`config.mk`:
```
export PLATFORM = asap7
export DESIGN_NAME = game_phase_sequencer
export DESIGN_NICKNAME = d
export VERILOG_FILES = /design/src/rtl/game_phase_sequencer.sv
export SDC_FILE = /design/constraint.sdc
export NUM_CORES = 1
export LEC_CHECK = 0
export ABC_AREA = 1
export BUFFER_PORTS_ARGS = -buffer_cell BUFx2_ASAP7_75t_R
export CORE_MARGIN = 1
export CORE_UTILIZATION = 50
export CORNER = WC
export CTS_BUF_LIST = BUFx4_ASAP7_75t_R BUFx8_ASAP7_75t_R
export CTS_CLUSTER_DIAMETER = 15
export DETAILED_ROUTE_END_ITERATION = 8
export GPL_TIMING_DRIVEN = 0
export PLACE_DENSITY = 0.78
export SLEW_MARGIN = 20
export SYNTH_ARGS = -nofsm -noshare
export SYNTH_HDL_FRONTEND = slang
export SYNTH_SLANG_ARGS = --single-unit
```
`constraint.sdc`:
```
# times in ps, capacitances in fF
create_clock -name clk -period 390 [get_ports clk]
set_input_delay 78 -clock clk [delete_from_list [all_inputs] [get_ports clk]]
set_output_delay 78 -clock clk [all_outputs]
set_load 1 [all_outputs]
```
`src/rtl/game_phase_sequencer.sv`:
```
// Escape-room game phase sequencer: walks the puzzle phases with inter-phase dwell,
// and tracks a saturating stability score that can end the game early.
module game_phase_sequencer #(
  parameter int NUM_PHASES      = 4,
  parameter int STAB_INIT       = 5,
  parameter int STAB_MAX        = 9,
  parameter int TRANS_CYCLES    = 3,
  parameter bit EVENT_FREEZE    = 1'b1,
  parameter bit TIMER_PER_PHASE = 1'b0
) (
  input  logic                  clk,
  input  logic                  rst_n,
  input  logic                  start_pulse,
  input  logic [NUM_PHASES-1:0] phase_clear,
  input  logic                  time_out,
  input  logic                  puzzle_fail,
  input  logic                  event_fail,
  input  logic                  recover,
  input  logic                  event_active,
  output logic [3:0]            state_id,
  output logic [NUM_PHASES-1:0] phase_onehot,
  output logic [3:0]            stability,
  output logic                  game_enable,
  output logic                  timer_reset,
  output logic                  game_clear,
  output logic                  game_over,
  output logic                  in_transition
);

  localparam int         CNT_W      = (TRANS_CYCLES > 1) ? $clog2(TRANS_CYCLES) : 1;
  localparam logic [3:0] STAB_INIT4 = 4'(STAB_INIT);
  localparam logic [3:0] STAB_MAX4  = 4'(STAB_MAX);
  localparam logic [3:0] LAST_PHASE = 4'(NUM_PHASES);

  typedef enum logic [2:0] {S_IDLE, S_PHASE, S_TRANS, S_CLEAR, S_OVER} state_e;

  state_e           state_q, state_d;
  logic [3:0]       phase_q, phase_d;
  logic [3:0]       stab_q, stab_d;
  logic [CNT_W-1:0] cnt_q, cnt_d;
  logic             timer_q, timer_d;
  logic             fail_only, recover_only, clear_hit;

  // phase_q holds the active phase, and the phase just cleared while dwelling.
  generate
    for (genvar gi = 0; gi < NUM_PHASES; gi++) begin : g_onehot
      assign phase_onehot[gi] = (state_q == S_PHASE) && (phase_q == 4'(gi + 1));
    end
  endgenerate

  assign clear_hit    = |(phase_clear & phase_onehot);
  assign fail_only    = (puzzle_fail | event_fail) & ~recover;
  assign recover_only = recover & ~(puzzle_fail | event_fail);

  always_ff @(posedge clk or negedge rst_n) begin
    if (!rst_n) begin
      state_q <= S_IDLE;
      phase_q <= 4'd0;
      stab_q  <= STAB_INIT4;
      cnt_q   <= '0;
      timer_q <= 1'b0;
    end else begin
      state_q <= state_d;
      phase_q <= phase_d;
      stab_q  <= stab_d;
      cnt_q   <= cnt_d;
      timer_q <= timer_d;
    end
  end

  always_comb begin
    state_d = state_q;
    phase_d = phase_q;
    stab_d  = stab_q;
    cnt_d   = cnt_q;
    timer_d = 1'b0;
    case (state_q)
      S_IDLE: begin
        if (start_pulse) begin
          state_d = S_PHASE;
          phase_d = 4'd1;
          stab_d  = STAB_INIT4;
          timer_d = 1'b1;
        end
      end
      S_PHASE: begin
        if (fail_only && stab_q != 4'd0) begin
          stab_d = stab_q - 4'd1;
        end else if (recover_only && stab_q < STAB_MAX4) begin
          stab_d = stab_q + 4'd1;
        end
        // Losing beats solving when both land in the same cycle.
        if (time_out || (fail_only && stab_q <= 4'd1)) begin
          state_d = S_OVER;
        end else if (clear_hit) begin
          if (phase_q == LAST_PHASE) begin
            state_d = S_CLEAR;
          end else if (TRANS_CYCLES == 0) begin
            phase_d = phase_q + 4'd1;
            timer_d = TIMER_PER_PHASE;
          end else begin
            state_d = S_TRANS;
            cnt_d   = CNT_W'(TRANS_CYCLES - 1);
          end
        end
      end
      S_TRANS: begin
        if (time_out) begin
          state_d = S_OVER;
        end else if (cnt_q == '0) begin
          state_d = S_PHASE;
          phase_d = phase_q + 4'd1;
          timer_d = TIMER_PER_PHASE;
        end else begin
          cnt_d = cnt_q - CNT_W'(1);
        end
      end
      S_CLEAR, S_OVER: begin
        if (start_pulse) begin
          state_d = S_IDLE;
          phase_d = 4'd0;
          stab_d  = STAB_INIT4;
        end
      end
      default: state_d = S_IDLE;
    endcase
  end

  always_comb begin
    state_id = 4'd0;
    case (state_q)
      S_PHASE, S_TRANS: state_id = phase_q;
      S_CLEAR:          state_id = LAST_PHASE + 4'd1;
      S_OVER:           state_id = LAST_PHASE + 4'd2;
      default:          state_id = 4'd0;
    endcase
  end

  assign stability     = stab_q;
  assign game_enable   = (state_q == S_PHASE) && !(EVENT_FREEZE && event_active);
  assign timer_reset   = timer_q;
  assign game_clear    = (state_q == S_CLEAR);
  assign game_over     = (state_q == S_OVER);
  assign in_transition = (state_q == S_TRANS);

endmodule

```
==> run_results.csv <==
group,metric,value,unit
routing,totalWireLength,443,microns
setup_path,max_stage_delay,126,ps
synthesis,synth-async-reset-ratio,1.00,
status,status,"complete, but fails checks",
setup_path,critPathTopFamily,"flip-flops",
synthesis,dominantRegCellSynth,"DFFASRHQNx1_ASAP7_75t_R",
routing,avgRoutedWirePerCell,1.61,microns
routing,drt_drc_violations_left,0,
layout,insertedDiodeCount,0,
synthesis,post_synth.cell_area_avg,0.116,sq um
clocking,root_buffer,"BUFx4_ASAP7_75t_R",
layout,drive_above_1_share,0.429,
power,power_leakage,0.334,uW
routing,m4RoutedLength,33,microns
grt,grt_overflow_total,0,
clocking,number_of_levels_in_the_clock_h_tree,1,
clocking,tritoncts,"done",
setup_path,timing.setup.critical_path_class,"flop to primary output",
clocking,worst_setup_hold_path_clk_slew,29,ps
setup_path,critical_path_peak_fanout,4,
setup_path,slowest_stage,"DFFASRHQNx1_ASAP7_75t_R",
setup_path,crit_path_start_kind,"flop",
timing,hold_slack,13.7,ps
layout,fillers,177,
clocking,max-clock-path-buffers,2,
setup_path,timing.critical_path.mode_cell,"NAND2x2_ASAP7_75t_R",
placement,post-place-cells,242,
synthesis,ys_types,31,
setup_path,worst-path-buf-inv,2,
timing,setup-violations-final,24,
synthesis,post_synth_most_frequent_cells,"INVx1_ASAP7_75t_R (31), NAND2x1_ASAP7_75t_R (24), AO21x1_ASAP7_75t_R (17), DFFASRHQNx1_ASAP7_75t_R (14), OAI21x1_ASAP7_75t_R (13)",
routing,m2_length,143,microns
timing,post-route-period-util,1.18,
synthesis,syn-cell-area,18.2,sq um
clocking,cts_made_buffers,3,
setup_path,worst-r2r-setup-slack,-47,ps
layout,layout-area-overhead-vs-synth,44.8,%
setup_path,worstPathCellList,"INVx2, NOR2x2, NAND2x2, NAND2x2, AO221x1, BUFx3",
grt,grt_start_max_net_pins,15,
power,vdd_drop_max,4.23,mV
timing,rsz0062_at_grt,"yes",
floorplan,fp-row-count,22,
synthesis,synth_top_area_frac,0.291,
synthesis,synthDominantAreaCellType,"DFFASRHQNx1_ASAP7_75t_R",
synthesis,synthesis.instances,157,
timing,timing.final.ws_setup,-71.1,ps
layout,layout.core_utilization,0.741,
floorplan,start_util,0.512,
routing,post_drt_via_cell_ratio,5.86,
timing,maxSlewViolCount,0,
routing,drt-initial-drc-count,28,
layout,post_layout_nonfiller_instances,275,
synthesis,yosys_warnings,1,
placement,pre_cts_slack,-45.9,ps
power,switchingPower,152,uW
flow_run,max_cap_viol_count,0,
clocking,postCtsHoldBufs,0,
floorplan,dieHeight,8.04,microns
setup_path,crit_required,312,ps
floorplan,die_area,64.6,sq um
clocking,clock_latency_at_the_later_pin_of_the_worst_skew_pair,71,ps
synthesis,yosys.cell_count.top_type,"INVx1_ASAP7_75t_R",
floorplan,die_width,8.04,microns
timing,maxSlewHeadroom,0.658,
power,finalPower,334,uW
setup_path,critical_path.endpoint_type,"primary output",
routing,first_pass_iters,2,
timing,hold_viol_final,0,
routing,dr_total_vias,1612,
grt,grtUsageTotal,0.0817,
power,seq_power_share,0.176,
grt,global_route_wire_length_before_repair,686,microns
placement,dp.final_hpwl,294,microns
synthesis,synth.yosys.seq_area_share,0.291,
timing,fin_crit,461,ps
floorplan,floorplan.core_area,35.6,sq um
synthesis,synth.ff_latch_count,14,
power,cell_internal_pwr,182,uW
routing,wl_m3,250,microns
setup_path,crit_arrival,383,ps
synthesis,synth_top_cells_by_area,"DFFASRHQNx1_ASAP7_75t_R (29%), NAND2x1_ASAP7_75t_R (12%), OAI21x1_ASAP7_75t_R (8.3%)",
status,failed_checks,"negative setup slack",
timing,maximum_operating_frequency,2.17,GHz
clocking,cts_num_sinks,14,
floorplan,boundaryPins,29,
placement,place.gp.congestion,0.499,
routing,ant_nets,0,
power,share_clk_of_total_power,0.087,
grt,via_count_of_the_first_global_routing_pass,1551,
layout,total_nets_final,244,
timing,timing.clock.skew,2.90,ps
worst_hold_path,hold_class,"primary input to asynchronous set/reset pin",
power,power_density,12700,nW/um^2
power,combinationalPowerShare,0.737,
timing,tightest_slew,109,ps
placement,port_buffers,28,
power,power.switching_fraction,0.456,
[power by group through the flow]
stage | registers, uW | logic (uW) | clock network, uW
5_1_grt | 59.9 | 256 | 30.1
3_3_place_gp | 62.0 | 175 | 0
4_1_cts | 58.6 | 227 | 29.1
2_1_floorplan | 60.5 | 149 | 0
3_5_place_dp | 62.6 | 179 | 0
6_report | 58.9 | 247 | 28.9
[cell families (layout without fill, tap and decap cells)]
logic type	after synthesis	in the layout	synth area share
other cells	1	14	0.00240
xor+xnor	3	3	0.0264
compound gates	45	45	0.267
simple gates	58	58	0.312
buf+inv	36	97	0.101
flops	14	14	0.291
[what timing repair did]
item,in CTS,in global routing
hold endpoints to repair,0,0
pin swaps,14,13
gates resized for setup,31,9
endpoints found under the setup margin,25,24
setup buffers,20,9
[layout make-up]
type	count	area, sq um	share of cell area
Multi-Input combinational cell	106	11.8	0.447
Buffer	3	0.306	0.0116
Timing Repair Buffer	57	5.00	0.190
Clock buffer	4	0.481	0.0182
Sequential cell	14	5.31	0.201
Tap cell	44	1.28	0.0486
Tie cell	14	0.612	0.0232
Inverter	33	1.60	0.0608
[worst paths after layout]
check,startpoint,to,cells past startpoint
worst min register to register,phase_q[1]$_DFFE_PN0P_,phase_q[1]$_DFFE_PN0P_,1
worst max register to register,state_q[2]$_DFFE_PN0P_,state_q[1]$_DFFE_PN0P_,10
min in group clk,start_pulse,timer_reset$_DFF_PN0_,2
worst min-delay path,rst_n,phase_q[0]$_DFFE_PN0P_,1
max in group asynchronous,rst_n,stability[2]$_DFFE_PN1P_,1
worst max-delay path,state_q[2]$_DFFE_PN0P_,state_id[2],6
[sequential cells by signal, indices dropped and copies added, names as in the netlist]
name,count
phase_q,4
stability,4
state_q,3
cnt_q,2
timer_reset,1
[stage by stage]
step	setup TNS [ps]	cell area, sq um
global route	-1263	26.4
finish	-1025	26.4
detailed placement	-513	22.1
global placement	-394	22.1
CTS	-844	25.3
floorplan	-58.9	18.8
[placed cells by master, fill, tap and decap left out, drive strengths merged]
master and count:
XOR2 1, OR3 2, AND4 1, OAI21 13, NAND2 26, OR4 1, OAI22 1, AO22 1
AO221 1, AOI22 3, NOR2 13, AOI21 6, NOR3 2, TIEHI 14, OR2 1, BUF 64
AND3 3, DFFASRHQN 14, INV 33, AND2 7, XNOR2 2, OA21 2, AO21 18, NAND3 2
[per-layer routing]
layer  part of all wire  GRT usage  vias up
M1                    -          -      630
M2                 0.32      0.159      884
M3                 0.56      0.189       82
M4                0.074     0.0233       16
M5                0.034     0.0231        0
M6                    0          0        0
M7                    0          0        -
Power figures use the tool's default switching activity.
